`src/rtl/instruktion_lader.sv`:
```
// instruktion_lader -- boot-time program loader.
//
// Receives a program over an 8N1 UART line and writes it word by word into
// the instruction RAM while holding the CPU in reset. The wire format is a
// 16-bit little-endian word count N, followed by N little-endian 32-bit words.
// When the macro INSTRUKTION_LADER_CHECKSUM_EN is defined, one XOR checksum
// byte over all data bytes follows the words and must match.
//
// Ports:
//   Clock                      system clock, rising edge
//   Reset                      synchronous, active-high reset
//   RxD                        UART receive line (asynchronous, idle high)
//   SchreibenFertig            RAM write acknowledge
//   InstruktionAdresse         word address of the write in progress
//   InstruktionRAMEingang      word to write
//   BeschreibeInstruktionRAM   RAM write enable
//   InstruktionInitialisierung high while the loader owns the RAM address
//   CPUReset                   CPU reset, released when loading completes
//   Fertig                     load completed successfully
//   Fehler                     load aborted (sticky until Reset)
module instruktion_lader #(
  parameter int CLKS_PER_BIT = 217,
  parameter int WORDS        = 256
) (
  input  logic        Clock,
  input  logic        Reset,
  input  logic        RxD,
  input  logic        SchreibenFertig,
  output logic [31:0] InstruktionAdresse,
  output logic [31:0] InstruktionRAMEingang,
  output logic        BeschreibeInstruktionRAM,
  output logic        InstruktionInitialisierung,
  output logic        CPUReset,
  output logic        Fertig,
  output logic        Fehler
);

  localparam int              CW        = $clog2(CLKS_PER_BIT);
  localparam logic [CW-1:0]   BIT_LAST  = CW'(CLKS_PER_BIT - 1);
  localparam logic [CW-1:0]   HALF_LAST = CW'(CLKS_PER_BIT / 2 - 1);
  localparam logic [16:0]     WORDS_L   = 17'(WORDS);

  typedef enum logic [1:0] {RX_IDLE, RX_START, RX_DATA, RX_STOP} rx_state_e;

  typedef enum logic [2:0] {
    LAENGE, DATEN, SCHREIBEN, FERTIG, FEHLER
`ifdef INSTRUKTION_LADER_CHECKSUM_EN
    , PRUEFSUMME
`endif
  } state_e;

  // ---------------- receiver ----------------
  rx_state_e     rx_state_q, rx_state_d;
  logic          rx_meta_q, rx_sync_q, rx_prev_q;
  logic [CW-1:0] rx_cnt_q, rx_cnt_d;
  logic [2:0]    rx_bit_q, rx_bit_d;
  logic [7:0]    rx_shift_q, rx_shift_d;
  logic          rx_valid_q, rx_valid_d;
  logic          rx_ferr_q, rx_ferr_d;

  // Two-flop synchronizer plus one delayed copy for falling-edge detection.
  always_ff @(posedge Clock) begin
    if (Reset) begin
      rx_meta_q <= 1'b1;
      rx_sync_q <= 1'b1;
      rx_prev_q <= 1'b1;
    end else begin
      rx_meta_q <= RxD;
      rx_sync_q <= rx_meta_q;
      rx_prev_q <= rx_sync_q;
    end
  end

  // Receiver next state: mid-bit sampling, LSB first, stop bit checked.
  always_comb begin
    rx_state_d = rx_state_q;
    rx_cnt_d   = rx_cnt_q;
    rx_bit_d   = rx_bit_q;
    rx_shift_d = rx_shift_q;
    rx_valid_d = 1'b0;
    rx_ferr_d  = 1'b0;
    case (rx_state_q)
      RX_IDLE: begin
        if (rx_prev_q && !rx_sync_q) begin
          rx_state_d = RX_START;
          rx_cnt_d   = '0;
        end else begin
          rx_state_d = RX_IDLE;
        end
      end
      RX_START: begin
        if (rx_cnt_q == HALF_LAST) begin
          rx_cnt_d   = '0;
          rx_bit_d   = 3'd0;
          // A start bit that is high again at mid-bit was only a glitch.
          rx_state_d = rx_sync_q ? RX_IDLE : RX_DATA;
        end else begin
          rx_cnt_d = rx_cnt_q + 1'b1;
        end
      end
      RX_DATA: begin
        if (rx_cnt_q == BIT_LAST) begin
          rx_cnt_d   = '0;
          rx_shift_d = {rx_sync_q, rx_shift_q[7:1]};
          if (rx_bit_q == 3'd7) begin
            rx_state_d = RX_STOP;
          end else begin
            rx_bit_d = rx_bit_q + 3'd1;
          end
        end else begin
          rx_cnt_d = rx_cnt_q + 1'b1;
        end
      end
      RX_STOP: begin
        if (rx_cnt_q == BIT_LAST) begin
          rx_cnt_d   = '0;
          rx_state_d = RX_IDLE;
          rx_valid_d = rx_sync_q;
          rx_ferr_d  = !rx_sync_q;
        end else begin
          rx_cnt_d = rx_cnt_q + 1'b1;
        end
      end
      default: rx_state_d = RX_IDLE;
    endcase
  end

  // Receiver state registers.
  always_ff @(posedge Clock) begin
    if (Reset) begin
      rx_state_q <= RX_IDLE;
      rx_cnt_q   <= '0;
      rx_bit_q   <= 3'd0;
      rx_shift_q <= 8'h00;
      rx_valid_q <= 1'b0;
      rx_ferr_q  <= 1'b0;
    end else begin
      rx_state_q <= rx_state_d;
      rx_cnt_q   <= rx_cnt_d;
      rx_bit_q   <= rx_bit_d;
      rx_shift_q <= rx_shift_d;
      rx_valid_q <= rx_valid_d;
      rx_ferr_q  <= rx_ferr_d;
    end
  end

  // ---------------- loader ----------------
  state_e      state_q, state_d;
  logic [1:0]  byte_cnt_q, byte_cnt_d;
  logic [15:0] len_q, len_d;
  logic [31:0] asm_q, asm_d;
  logic [31:0] addr_q, addr_d;
  logic [31:0] data_q, data_d;
  logic        we_q, we_d;
  logic [7:0]  hold_q, hold_d;
  logic        hold_valid_q, hold_valid_d;
  logic        in_valid_s;
  logic [7:0]  in_byte_s;
  logic [15:0] len_full_s;
`ifdef INSTRUKTION_LADER_CHECKSUM_EN
  logic [7:0]  xor_q, xor_d;
`endif

  // Loader next state: byte feed, length/word assembly, write handshake.
  always_comb begin
    state_d      = state_q;
    byte_cnt_d   = byte_cnt_q;
    len_d        = len_q;
    asm_d        = asm_q;
    addr_d       = addr_q;
    data_d       = data_q;
    we_d         = we_q;
    hold_d       = hold_q;
    hold_valid_d = hold_valid_q;
    in_valid_s   = 1'b0;
    in_byte_s    = 8'h00;
`ifdef INSTRUKTION_LADER_CHECKSUM_EN
    xor_d        = xor_q;
`endif
    // A byte parked during a write is consumed first; a byte arriving in the
    // same cycle takes its place in the holding register.
    if (hold_valid_q) begin
      in_valid_s   = 1'b1;
      in_byte_s    = hold_q;
      hold_valid_d = rx_valid_q;
      hold_d       = rx_valid_q ? rx_shift_q : hold_q;
    end else begin
      in_valid_s   = rx_valid_q;
      in_byte_s    = rx_shift_q;
    end
    len_full_s = {in_byte_s, len_q[7:0]};

    if (rx_ferr_q && (state_q != FERTIG) && (state_q != FEHLER)) begin
      state_d = FEHLER;
      we_d    = 1'b0;
    end else begin
      case (state_q)
        LAENGE: begin
          if (in_valid_s && (byte_cnt_q == 2'd0)) begin
            len_d      = {8'h00, in_byte_s};
            byte_cnt_d = 2'd1;
          end else if (in_valid_s) begin
            len_d      = len_full_s;
            byte_cnt_d = 2'd0;
            if (len_full_s == 16'h0000) begin
`ifdef INSTRUKTION_LADER_CHECKSUM_EN
              state_d = PRUEFSUMME;
`else
              state_d = FERTIG;
`endif
            end else if ({1'b0, len_full_s} > WORDS_L) begin
              state_d = FEHLER;
            end else begin
              state_d = DATEN;
            end
          end else begin
            state_d = LAENGE;
          end
        end
        DATEN: begin
          if (in_valid_s) begin
            asm_d = {in_byte_s, asm_q[31:8]};
`ifdef INSTRUKTION_LADER_CHECKSUM_EN
            xor_d = xor_q ^ in_byte_s;
`endif
            if (byte_cnt_q == 2'd3) begin
              data_d     = {in_byte_s, asm_q[31:8]};
              we_d       = 1'b1;
              byte_cnt_d = 2'd0;
              state_d    = SCHREIBEN;
            end else begin
              byte_cnt_d = byte_cnt_q + 2'd1;
            end
          end else begin
            state_d = DATEN;
          end
        end
        SCHREIBEN: begin
          if (rx_valid_q && hold_valid_q) begin
            // Second byte before the write finished: overrun.
            state_d = FEHLER;
            we_d    = 1'b0;
          end else begin
            hold_valid_d = hold_valid_q | rx_valid_q;
            hold_d       = rx_valid_q ? rx_shift_q : hold_q;
            if (SchreibenFertig) begin
              we_d = 1'b0;
              if ((addr_q + 32'd1) == {16'h0000, len_q}) begin
`ifdef INSTRUKTION_LADER_CHECKSUM_EN
                state_d = PRUEFSUMME;
`else
                state_d = FERTIG;
`endif
              end else begin
                addr_d  = addr_q + 32'd1;
                state_d = DATEN;
              end
            end else begin
              we_d = 1'b1;
            end
          end
        end
`ifdef INSTRUKTION_LADER_CHECKSUM_EN
        PRUEFSUMME: begin
          if (in_valid_s) begin
            state_d = (in_byte_s == xor_q) ? FERTIG : FEHLER;
          end else begin
            state_d = PRUEFSUMME;
          end
        end
`endif
        FERTIG:  state_d = FERTIG;
        FEHLER:  state_d = FEHLER;
        default: begin
          state_d = FEHLER;
          we_d    = 1'b0;
        end
      endcase
    end
  end

  // Loader state registers.
  always_ff @(posedge Clock) begin
    if (Reset) begin
      state_q      <= LAENGE;
      byte_cnt_q   <= 2'd0;
      len_q        <= 16'h0000;
      asm_q        <= 32'h0000_0000;
      addr_q       <= 32'h0000_0000;
      data_q       <= 32'h0000_0000;
      we_q         <= 1'b0;
      hold_q       <= 8'h00;
      hold_valid_q <= 1'b0;
`ifdef INSTRUKTION_LADER_CHECKSUM_EN
      xor_q        <= 8'h00;
`endif
    end else begin
      state_q      <= state_d;
      byte_cnt_q   <= byte_cnt_d;
      len_q        <= len_d;
      asm_q        <= asm_d;
      addr_q       <= addr_d;
      data_q       <= data_d;
      we_q         <= we_d;
      hold_q       <= hold_d;
      hold_valid_q <= hold_valid_d;
`ifdef INSTRUKTION_LADER_CHECKSUM_EN
      xor_q        <= xor_d;
`endif
    end
  end

  // All outputs are registers or decodes of the state register.
  assign InstruktionAdresse         = addr_q;
  assign InstruktionRAMEingang      = data_q;
  assign BeschreibeInstruktionRAM   = we_q;
  assign InstruktionInitialisierung = (state_q != FERTIG);
  assign CPUReset                   = (state_q != FERTIG);
  assign Fertig                     = (state_q == FERTIG);
  assign Fehler                     = (state_q == FEHLER);

endmodule

```
`config.mk`:
```
export PLATFORM = ihp-sg13g2
export DESIGN_NAME = instruktion_lader
export DESIGN_NICKNAME = d
export VERILOG_FILES = /design/src/rtl/instruktion_lader.sv
export SDC_FILE = /design/constraint.sdc
export NUM_CORES = 1
export LEC_CHECK = 0
export ABC_AREA = 1
export BUFFER_PORTS_ARGS = -buffer_cell sg13g2_buf_4
export CAP_MARGIN = 25
export CORE_MARGIN = 25
export CORE_UTILIZATION = 54
export CTS_CLUSTER_DIAMETER = 200
export DETAILED_ROUTE_END_ITERATION = 8
export MAX_ROUTING_LAYER = Metal4
export PLACE_DENSITY = 0.91
export SKIP_CTS_REPAIR_TIMING = 1
export SYNTH_ARGS = -nofsm -noshare
export SYNTH_HDL_FRONTEND = slang
export SYNTH_SLANG_ARGS = --single-unit
```
`constraint.sdc`:
```
create_clock -name Clock -period 2.6 [get_ports Clock]
set_input_delay 0.26 -clock Clock [delete_from_list [all_inputs] [get_ports Clock]]
set_output_delay 0.26 -clock Clock [all_outputs]
set_load 0.05 [all_outputs]
```
==> qor.tcl, run 1 <==
set qor(cts_root_buffer) {sg13g2_buf_8}
set qor(firstDrtPassIters) 5
set qor(outcome) {complete, but fails checks}
set qor(clock_latency_ps) 370
set qor(muxShareOfSynthArea) 0
set qor(worstReg2RegStart) {InstruktionAdresse[0]}
set qor(dp.cells) 1183
set qor(synth_simple_gate_area_frac) 0.235
set qor(drt_iter0_markers) 659
set qor(dieArea_sq_um) 44200
set qor(timing.final.hold_violations) 0
set qor(timing.max_slew.rel_slack) 0.750
set qor(place_congestion) 0.632
set qor(worst_ep_arrival_time_ps) 3080
set qor(initial_core_utilization) 0.547
set qor(endpoint_kind) {register}
set qor(timing.final.crit_period_ps) 2850
set qor(yosysUniqueCellTypes) 30
set qor(worst-endpoint-required_ps) 2830
set qor(final-instance-count-excl-fill) 1267
set qor(flow.area_growth_from_synthesis_pct) 30.4
set qor(per_instance_average_area_after_synthesis_sq_um) 14.8
set qor(clkTransAtPathRegs_ps) 30
set qor(grt_start_max_net_pins) 17
set qor(num_tap_cells) 0
set qor(vdd_ir_drop_max_v) 0.00337
set qor(tritoncts) {done}
set qor(boundaryPins) 73
set qor(p_leak_nw) 609
set qor(grt_remaining_overflow) 0
set qor(ys_ff_latch) 145
set qor(h-tree-depth) 5
set qor(wl_mm) 30.4
set qor(grt_setup_unrepaired) {yes}
set qor(post-dp-hpwl_mm) 19.0
set qor(final_layout_size_suffix_gt1_frac) 0.180
set qor(wl_per_cell_microns) 24.0
set qor(slew_viols_final) 0
set qor(cts.sinks) 145
set qor(global_route_wire_length_before_repair_mm) 43.1
set qor(utilization) 0.713
set qor(finalCritPeriodShare) 1.10
set qor(groute.usage.overall) 0.111
set qor(die_w_microns) 210
set qor(tightestPinTransition_ps) 627
set qor(final_area_sq_um) 18100
set qor(floorplan.core_area_sq_um) 25400
set qor(rrSetupSlack_ps) -250
set qor(cts-buffers-inserted) 49
set qor(dr_total_vias) 7432
set qor(hold_path_startpoint) {RxD}
set qor(row_count) 42
set qor(fanout_violations) 1
set qor(nets) 1258
set qor(fin_skew_ps) 11.4
set qor(placedInstanceArea_sq_um) 16100
set qor(max-cap-violations) 0
set qor(setup.worst_path.start) {InstruktionAdresse[0]}
set qor(die_h_microns) 210
set qor(drcViolationCount) 0
set qor(ys_warn_count) 1
set qor(antennaDiodeCount) 0
set qor(synth_comb_area_leader) {simple AND/OR/NAND/NOR gates}
set qor(cp-start-kind) {register}
set qor(synth_compound_area_frac) 0.132
set qor(worstHoldPathType) {in2reg}
set qor(placement.io_buffers) 72
set qor(antenna_found_initial) 0
set qor(clock.fmax_mhz) 351
set qor(final.setup.worst_slack_ps) -248
set qor(place_ws_ps) -112
set qor(synthesis.area_sq_um) 13900
set qor(avgViaCountPerCell) 5.87
set qor(critical_path_class) {reg2reg}
set qor(worstPathMaxFanout) 7
set qor(holdWs_ps) 53.0
set qor(grt_pass1_vias) 6848
set qor(synth_xor_xnor_area_share) 0.0335
set qor(postSynthCellCount) 941
set qor(routedLengthmetal2_mm) 16.4
set qor(detailroute.wirelength.metal3_mm) 11.4
set qor(violations) {fanout limit, setup timing}
set qor(clock_path_buffers) 3
set qor(number_of_nets_still_failing_antenna_checks_after_routing) 0
set qor(power.density_nw_per_um2) 320
set qor(setup_viol) 33
set qor(yosysSeqAreaShare) 0.512
set qor(metal4WireLength_mm) 2.58
[sequential cells by signal (all words and copies together), names as in the netlist, 2 cells and up]
signal and count:
InstruktionAdresse 32, len_q 16, hold_q 8, rx_cnt_q 8, byte_cnt_q 2, asm_q 24
rx_state_q 2, InstruktionRAMEingang 32, state_q 3, rx_bit_q 3, rx_shift_q 8
[power breakdown]
group	total (W)	internal [W]	switching, W
clock	0.00267	0.00184	0.000832
sequential	0.00303	0.00302	0.00000238
combinational	0.0000953	0.0000197	0.0000755
[final timing paths]
check,endpoint,depth (start not counted)
worst max-delay path,InstruktionAdresse[15],22
worst min-delay path,rx_meta_q,2
worst min register to register,rx_sync_q,1
worst max register to register,InstruktionAdresse[15],22
[Yosys cell counts]
cell	n	area, sq um
sg13g2_inv_8	1	18.1
sg13g2_or2_1	1	9.07
sg13g2_xor2_1	5	72.6
sg13g2_nand3_1	54	490
sg13g2_buf_8	2	47.2
sg13g2_nand2_1	119	864
sg13g2_nor4_1	4	43.5
sg13g2_and2_1	2	18.1
sg13g2_buf_2	1	9.07
sg13g2_nor2_1	81	588
sg13g2_nand2_2	6	65.3
sg13g2_a21oi_1	100	907
sg13g2_nor2_2	43	468
sg13g2_buf_4	2	29.0
sg13g2_a21o_1	2	25.4
sg13g2_xnor2_1	27	392
sg13g2_tiehi	1	7.26
sg13g2_nor2b_1	19	172
sg13g2_buf_1	38	276
sg13g2_a221oi_1	4	58.1
sg13g2_inv_1	137	746
sg13g2_nand4_1	7	76.2
sg13g2_buf_16	2	90.7
sg13g2_nand3b_1	3	38.1
sg13g2_dfrbpq_1	145	7100
sg13g2_nor3_1	26	236
sg13g2_o21ai_1	89	807
sg13g2_a22oi_1	3	32.5
sg13g2_nor3_2	5	81.6
sg13g2_nand2b_1	12	109
[cell families (layout without fill, tap and decap cells)]
family	after synthesis	in the layout
buffers and inverters	183	365
AOI/OAI and AO/OA	198	198
xor gates and xnor gates	32	32
other	1	145
DFF	145	145
and+or+nand+nor	382	382
[per-stage QoR]
| stage | setup TNS (ps) | total power (W) |
|---|---|---|
| after floorplan | -9110 | 0.00312 |
| after global placement | 0 | 0.00313 |
| after detailed placement | -2030 | 0.00313 |
| after CTS | -5250 | 0.00577 |
| after global routing | -11750 | 0.00592 |
| final | -6620 | 0.00579 |
[layout make-up]
| class | count | area [sq um] |
|---|---|---|
| repair buffers | 163 | 1930 |
| tie cells | 145 | 1050 |
| inverters | 138 | 764 |
| multi-input cells | 612 | 5660 |
| flip-flops and latches | 145 | 7110 |
| clock inverters | 15 | 81.6 |
| fillers | 1028 | 7270 |
| clock buffers | 49 | 1500 |
[placed cells by master (no fill, tap or decap)]
cell / n
sg13g2_xor2_1: 5
sg13g2_nor3_2: 6
sg13g2_nor2_1: 71
sg13g2_a21oi_2: 1
sg13g2_dfrbpq_2: 4
sg13g2_nand4_1: 7
sg13g2_nor3_1: 25
sg13g2_nand3_1: 54
sg13g2_buf_1: 72
sg13g2_nand2_2: 22
sg13g2_nand2_1: 103
sg13g2_buf_8: 45
sg13g2_a221oi_1: 4
sg13g2_buf_4: 74
sg13g2_a21o_1: 2
sg13g2_nand3b_1: 3
sg13g2_a21oi_1: 99
sg13g2_nor4_1: 4
sg13g2_buf_2: 5
sg13g2_or2_1: 1
sg13g2_inv_8: 1
sg13g2_inv_1: 152
sg13g2_xnor2_1: 27
sg13g2_dfrbpq_1: 141
sg13g2_tiehi: 145
sg13g2_nor2_2: 53
sg13g2_nor2b_2: 1
sg13g2_o21ai_1: 89
sg13g2_and2_1: 2
sg13g2_nand2b_1: 12
sg13g2_a22oi_1: 3
sg13g2_nor2b_1: 18
sg13g2_buf_16: 16
[layer usage]
metal / vias up / track usage / part of all wire
Metal1: 3648 / - / -
Metal2: 3361 / 0.215 / 0.54
Metal3: 423 / 0.113 / 0.38
Metal4: 0 / 0.00561 / 0.085
Metal5: - / - / 0
[worst max-delay path, cell delays in order, from the launching register on]
cell and delay, ps:
sg13g2_dfrbpq_2 200, sg13g2_nand2_2 70, sg13g2_nor3_2 100, sg13g2_nand4_1 160
sg13g2_nor3_2 140, sg13g2_nand4_1 200, sg13g2_nor3_2 160, sg13g2_nand4_1 200
sg13g2_nor3_2 170, sg13g2_nand4_1 120, sg13g2_buf_2 130, sg13g2_nor3_2 170
sg13g2_nand2_2 100, sg13g2_nand2_1 70, sg13g2_nand2_2 70, sg13g2_nor2_2 80
sg13g2_nand3_1 80, sg13g2_buf_4 100, sg13g2_buf_8 90, sg13g2_buf_8 80
sg13g2_nand3_1 40, sg13g2_nand2_1 80, sg13g2_nor2_2 90
(Power assumes the default switching activity.)
==> run 2, diff against run 1 <==
Settings changed: SETUP_SLACK_MARGIN from default to 0.15.
==> qor.tcl, run 2 (synthesis gave the netlist of run 1 again) <==
set qor(outcome) {complete, but fails checks}
set qor(violations) {fanout limit, setup timing}
set qor(vdd_ir_drop_max_v) 0.00433 ;# +28%
set qor(crit_buf_inv) 4 ;# unchanged
set qor(endpoint_kind) {register}
set qor(timing.final.hold_violations) 0 ;# unchanged
set qor(clock_path_buffers) 3 ;# unchanged
set qor(cts_root_buffer) {sg13g2_buf_8}
set qor(dieArea_sq_um) 44200 ;# unchanged
set qor(gate_power_share) 0.016 ;# about the same
set qor(place_congestion) 0.632 ;# unchanged
set qor(clkTransAtPathRegs_ps) 30 ;# about the same
set qor(setup_viol) 33 ;# unchanged
set qor(clock_latency_ps) 370 ;# about the same
set qor(timing.final.crit_period_ps) 2830 ;# -16.1 ps
set qor(drt_iter0_markers) 543 ;# -18%
set qor(drcViolationCount) 0 ;# unchanged
set qor(timing.critical_path.slowest_cell_delay_ps) 200 ;# about the same
set qor(die_w_microns) 210 ;# unchanged
set qor(seq_power_share) 0.523 ;# about the same
set qor(h-tree-depth) 5 ;# unchanged
set qor(max-cap-violations) 0 ;# unchanged
set qor(floorplan.core_area_sq_um) 25400 ;# unchanged
set qor(avgViaCountPerCell) 5.83 ;# -0.65%
set qor(final.setup.worst_slack_ps) -232 ;# +16.1 ps
set qor(placement.io_buffers) 72 ;# unchanged
set qor(firstDrtPassIters) 5 ;# unchanged
set qor(most-common-layout-cells) {152 x sg13g2_inv_1, 145 x sg13g2_tiehi, 141 x sg13g2_dfrbpq_1}
set qor(clock_power_share) 0.461 ;# about the same
set qor(die_h_microns) 210 ;# unchanged
set qor(grt_remaining_overflow) 0 ;# unchanged
set qor(power.switching_w) 0.000905 ;# -0.56%
set qor(power.total_w) 0.00579 ;# about the same
set qor(worstHoldPathType) {in2reg}
set qor(antennaDiodeCount) 0 ;# unchanged
set qor(antenna_found_initial) 0 ;# unchanged
set qor(most_common_cell_after_layout_fill_and_taps_aside) {sg13g2_inv_1}
set qor(rrSetupSlack_ps) -230 ;# +20 ps
set qor(place_ws_ps) -112 ;# unchanged
set qor(tightestPinTransition_ps) 589 ;# -37.6 ps
set qor(grt_start_max_net_pins) 17 ;# unchanged
set qor(grt_setup_unrepaired) {yes}
set qor(fin_skew_ps) 5.52 ;# -5.88 ps
set qor(fanout_violations) 1 ;# unchanged
set qor(cts-buffers-inserted) 49 ;# unchanged
set qor(critical_path_class) {reg2reg}
set qor(global_route_wire_length_before_repair_mm) 43.1 ;# unchanged
set qor(slew_viols_final) 0 ;# unchanged
set qor(num_tap_cells) 0 ;# unchanged
set qor(worstPathMaxFanout) 8 ;# +1
set qor(tritoncts) {done}
set qor(critical_path.cell_chain) {nand2_2 > nor3_2 > nand4_1 > nor3_2 > nand4_1 > nor3_2 > nand4_1 > buf_2 > nor2_2 > nand3_1 > nand2_1 > nand2_1 > nor2b_2 > nand3_1 > nor2b_1 > nand2_1 > nor2_2 > nand3_1 > buf_4 > buf_16 > buf_8 > nand3_1 > nand2_1 > nor2_2}
set qor(worst-endpoint-required_ps) 2840 ;# about the same
set qor(boundaryPins) 73 ;# unchanged
set qor(groute.usage.overall) 0.111 ;# unchanged
set qor(worst_ep_arrival_time_ps) 3070 ;# about the same
set qor(cts.sinks) 145 ;# unchanged
set qor(flow.area_growth_from_synthesis_pct) 30.8
set qor(clock.fmax_mhz) 353 ;# +0.57%
set qor(post-dp-hpwl_mm) 19.0 ;# unchanged
set qor(power.density_nw_per_um2) 319 ;# -0.35%
set qor(cpMaxStageDelayCell) {sg13g2_dfrbpq_2}
set qor(finalCritPeriodShare) 1.09 ;# -0.00619
set qor(critical_path.top_delay_family) {simple AND/OR/NAND/NOR gates}
set qor(nets) 1258 ;# unchanged
set qor(internal-power_w) 0.00488 ;# about the same
set qor(final_layout_size_suffix_gt1_frac) 0.181 ;# +0.000789
set qor(utilization) 0.715 ;# +0.00186
set qor(p_leak_nw) 609 ;# about the same
set qor(number_of_nets_still_failing_antenna_checks_after_routing) 0 ;# unchanged
set qor(switching_share) 0.156 ;# -0.000745
set qor(cp-start-kind) {register}
set qor(wl_mm) 29.9 ;# -1.6%
set qor(dr_total_vias) 7384 ;# -0.65%
set qor(row_count) 42 ;# unchanged
set qor(timing.max_slew.rel_slack) 0.765 ;# +0.0150
set qor(wl_per_cell_microns) 23.6 ;# -1.6%
set qor(grt_pass1_vias) 6848 ;# unchanged
set qor(initial_core_utilization) 0.547 ;# unchanged
## run 2: routing by layer
layer,wire (microns),up-vias,global-route usage
Metal1,-,3641,-
Metal3,11600,411,0.113
Metal4,2420,0,0.00561
Metal5,0,-,-
Metal2,15900,3332,0.215
## run 2: path summary, 6_finish.rpt
path | from | end | cells after the start
worst max-delay path | InstruktionAdresse[0] | InstruktionAdresse[7] | 24
worst min-delay path | RxD | rx_meta_q | 2
worst max register to register | InstruktionAdresse[0] | InstruktionAdresse[7] | 24
worst min register to register | rx_meta_q | rx_sync_q | 1
## run 2: power by group through the flow
stage,registers (W),logic (W),clock network [W]
floorplan,0.00305,0.0000661,0
global placement,0.00305,0.0000820,0
detailed placement,0.00305,0.0000843,0
CTS,0.00303,0.0000863,0.00266
global route,0.00302,0.000108,0.00278
finish,0.00303,0.0000953,0.00267
## run 2: final cells by class
cell class                 instances  area, sq um
inverter                         138          764
tie                              145         1050
multi-input combinational        612         5670
timing repair buffer             163         1970
clock inverter                    15         81.6
clock buffer                      49         1500
sequential                       145         7110
fill                            1014         7230
## run 2: worst reg2reg max path, stage delays in order (launching register included)
cell and delay (ps):
sg13g2_dfrbpq_2 200, sg13g2_nand2_2 70, sg13g2_nor3_2 100, sg13g2_nand4_1 160, sg13g2_nor3_2 140, sg13g2_nand4_1 200, sg13g2_nor3_2 140, sg13g2_nand4_1 200
sg13g2_buf_2 150, sg13g2_nor2_2 70, sg13g2_nand3_1 100, sg13g2_nand2_1 70, sg13g2_nand2_1 90, sg13g2_nor2b_2 70, sg13g2_nand3_1 120, sg13g2_nor2b_1 120
sg13g2_nand2_1 90, sg13g2_nor2_2 60, sg13g2_nand3_1 90, sg13g2_buf_4 110, sg13g2_buf_16 80, sg13g2_buf_8 80, sg13g2_nand3_1 40, sg13g2_nand2_1 80
sg13g2_nor2_2 90
## run 2: metrics by stage
stage	area [sq um]	hold WS, ps	TNS (ps)	cells
6_report	18100	51.0	-6020	1267
5_1_grt	18100	16.6	-10750	1267
4_1_cts	17600	38.4	-5250	1247
3_5_place_dp	16100	240	-2030	1183
3_3_place_gp	16100	236	0	1183
2_1_floorplan	14900	231	-9110	1085
==> run 3, diff against run 2 <==
Settings changed: ABC_AREA 1 to default, BUFFER_PORTS_ARGS -buffer_cell sg13g2_buf_4 to default, CORE_UTILIZATION 54 to 55, DONT_BUFFER_PORTS from default to 1, PLACE_DENSITY 0.91 to 0.88.
==> qor.tcl, run 3 <==
set qor(p_leak_nw) 686 ;# +13%
set qor(die_w_microns) 214 ;# +1.9%
set qor(grt_pass1_vias) 6670 ;# -2.6%
set qor(power.density_nw_per_um2) 333 ;# +4.4%
set qor(dr_total_vias) 6895 ;# -6.6%
set qor(flow.area_growth_from_synthesis_pct) 15.6
set qor(num_tap_cells) 0 ;# unchanged
set qor(utilization) 0.645 ;# -0.0698
set qor(firstDrtPassIters) 5 ;# unchanged
set qor(clkTransAtPathRegs_ps) 30 ;# about the same
set qor(drcViolationCount) 0 ;# unchanged
set qor(worstPathMaxFanout) 8 ;# unchanged
set qor(final_layout_size_suffix_gt1_frac) 0.0735 ;# -0.107
set qor(worstHoldPathType) {in2reg}
set qor(layout.filler_cells) 1289 ;# +27%
set qor(grt_remaining_overflow) 0 ;# unchanged
set qor(slew_viols_final) 0 ;# unchanged
set qor(ys_ff_latch) 145 ;# unchanged
set qor(placement.io_buffers) 0 ;# -100%
set qor(number_of_nets_still_failing_antenna_checks_after_routing) 0 ;# unchanged
set qor(h-tree-depth) 5 ;# unchanged
set qor(outcome) {complete, but fails checks}
set qor(placedInstanceArea_sq_um) 15500 ;# -3.4%
set qor(worst-endpoint-required_ps) 2850 ;# about the same
set qor(endpoint_kind) {register}
set qor(wl_mm) 27.8 ;# -7.0%
set qor(finalCritPeriodShare) 0.865 ;# -0.224
set qor(rrSetupSlack_ps) 350 ;# +580 ps
set qor(holdWs_ps) -39.7 ;# -90.7 ps
set qor(cts.sinks) 145 ;# unchanged
set qor(timing.max_slew.rel_slack) 0.778 ;# +0.0132
set qor(clock.fmax_mhz) 445 ;# +26%
set qor(cp-start-kind) {register}
set qor(synth.cells.most_frequent) {145 x sg13g2_dfrbpq_1, 129 x sg13g2_nand2_1, 127 x sg13g2_nor2_1}
set qor(yosysUniqueCellTypes) 34 ;# +13%
set qor(timing.final.crit_period_ps) 2250 ;# -583 ps
set qor(clock_latency_ps) 370 ;# about the same
set qor(reg2reg_path_depth) 11 ;# -54%
set qor(most-common-layout-cells) {145 x sg13g2_dfrbpq_1, 145 x sg13g2_tiehi, 129 x sg13g2_nand2_1}
set qor(place_congestion) 0.687 ;# +8.7%
set qor(boundaryPins) 73 ;# unchanged
set qor(vdd_ir_drop_max_v) 0.00841 ;# +94%
set qor(synth_flop_cell) {sg13g2_dfrbpq_1}
set qor(final_area_sq_um) 17200 ;# -5.4%
set qor(worst_ep_arrival_time_ps) 2500 ;# -570 ps
set qor(fanout_violations) 2 ;# +1
set qor(totalNegativeSetupSlack_ps) 0 ;# +6020 ps
set qor(drt_iter0_markers) 445 ;# -18%
set qor(fin_skew_ps) 9.26 ;# +3.74 ps
set qor(synthesis.area_sq_um) 14900 ;# +7.1%
set qor(synth_top_cells_by_area) {sg13g2_dfrbpq_1 48%, sg13g2_nand2_1 6.3%, sg13g2_nor2_1 6.2%}
set qor(worstReg2RegStart) {InstruktionAdresse[10]}
set qor(antennaDiodeCount) 0 ;# unchanged
set qor(tritoncts) {done}
set qor(tightestPinTransition_ps) 556 ;# -33.0 ps
set qor(cts-buffers-inserted) 49 ;# unchanged
set qor(postSynthCellCount) 944 ;# +0.32%
set qor(wl_per_cell_microns) 24.6 ;# +4.2%
set qor(per_instance_average_area_after_synthesis_sq_um) 15.7 ;# +6.7%
set qor(grt_setup_unrepaired) {no}
set qor(ys_warn_count) 1 ;# unchanged
set qor(synth.most_common_cell) {sg13g2_dfrbpq_1}
set qor(timing.final.hold_violations) 13 ;# +13
set qor(synth_largest_type_area_fraction) 0.478 ;# -0.0337
set qor(dieArea_sq_um) 46000 ;# +3.9%
set qor(critical_path_class) {reg2reg}
set qor(yosysSeqAreaShare) 0.478 ;# -0.0337
set qor(setup.worst_path.start) {InstruktionAdresse[10]}
set qor(initial_core_utilization) 0.559 ;# +0.0116
set qor(avgViaCountPerCell) 6.10 ;# +4.7%
set qor(floorplan.core_area_sq_um) 26600 ;# +4.8%
set qor(power.total_w) 0.00571 ;# -1.3%
set qor(max-cap-violations) 0 ;# unchanged
set qor(global_route_wire_length_before_repair_mm) 43.8 ;# +1.6%
set qor(antenna_found_initial) 0 ;# unchanged
set qor(post-dp-hpwl_mm) 19.4 ;# +2.2%
set qor(reg2reg_to) {InstruktionAdresse[22]}
set qor(groute.usage.overall) 0.111 ;# -0.000381
set qor(synth_top_area_cell) {sg13g2_dfrbpq_1}
set qor(setup_viol) 0 ;# -100%
set qor(multi_input_area_sq_um) 6700 ;# +18%
set qor(die_h_microns) 214 ;# +1.9%
set qor(violations) {hold timing, fanout limit}
set qor(grt_start_max_net_pins) 157 ;# +140
set qor(clock_path_buffers) 3 ;# unchanged
set qor(row_count) 43 ;# +2.4%
set qor(final-seq-area_sq_um) 7100 ;# -0.10%
set qor(cts_root_buffer) {sg13g2_buf_8}
set qor(worst_setup_path_endpoint) {InstruktionAdresse[22]}
set qor(nets) 1121 ;# -11%
-- run 3: changes by cell type in the layout (fill, tap and decap cells not counted), moves of 22 or more --
cell	before	now
sg13g2_inv_1	152	50
sg13g2_o21ai_1	89	27
sg13g2_nand2_2	22	0
sg13g2_nand3_1	54	20
sg13g2_nor2_1	70	127
sg13g2_buf_4	74	1
sg13g2_mux2_1	0	46
sg13g2_nand2_1	103	129
sg13g2_and2_1	2	24
sg13g2_nor2_2	54	0
sg13g2_nor3_1	25	55
-- run 3: metal layers --
metal | vias up | track usage | wire length, microns
Metal1 | 3504 | - | -
Metal2 | 3162 | 0.214 | 15500
Metal3 | 229 | 0.113 | 11100
Metal4 | 0 | 0.00463 | 1220
Metal5 | - | - | 0
-- run 3: cells by family after synthesis --
| kind of cell | after synthesis | share of synthesized area |
|---|---|---|
| xor+xnor | 20 | 0.0195 |
| buf+inv | 123 | 0.0703 |
| other cells | 1 | 0.000488 |
| flops | 145 | 0.478 |
| simple gates | 487 | 0.298 |
| compound gates | 122 | 0.0770 |
| mux | 46 | 0.0562 |
-- run 3: worst max-delay path, cell delays in order (launching register included) --
cell	delay, ps
sg13g2_dfrbpq_1	350
sg13g2_buf_1	240
sg13g2_and4_1	230
sg13g2_nand2_1	100
sg13g2_nor4_1	160
sg13g2_o21ai_1	120
sg13g2_a221oi_1	160
sg13g2_and3_2	260
sg13g2_buf_8	120
sg13g2_buf_1	180
sg13g2_nor3_2	80
sg13g2_mux2_1	130
-- run 3: report_power, final --
| group | switching (W) | total (W) | internal (W) |
|---|---|---|---|
| logic | 0.0000409 | 0.0000511 | 0.0000101 |
| registers | 0.00000254 | 0.00302 | 0.00302 |
| clock network | 0.000798 | 0.00264 | 0.00184 |
-- run 3: worst min path at each step --
| stage | startpoint | to | cells past startpoint |
|---|---|---|---|
| CTS | Reset | InstruktionRAMEingang[14] | 1 |
| finish | Reset | asm_q[23] | 1 |
| floorplan | rx_meta_q | rx_sync_q | 1 |
| global route | Reset | InstruktionRAMEingang[23] | 1 |
| detailed placement | rx_meta_q | rx_sync_q | 1 |
| global placement | rx_meta_q | rx_sync_q | 1 |
-- run 3: layout make-up --
cell class,count,share of cell area
clock buffers,49,0.0876
multi-input cells,675,0.390
inverters,35,0.0111
tie cells,145,0.0613
repair buffers,66,0.0312
clock inverters,15,0.00475
flip-flops and latches,145,0.414
-- run 3: through the flow --
step / std cells / setup slack [ps]
6_report: 1130 / 352
5_1_grt: 1130 / 182
4_1_cts: 1124 / 283
3_5_place_dp: 1060 / 311
3_3_place_gp: 1060 / 384
2_1_floorplan: 1088 / 578
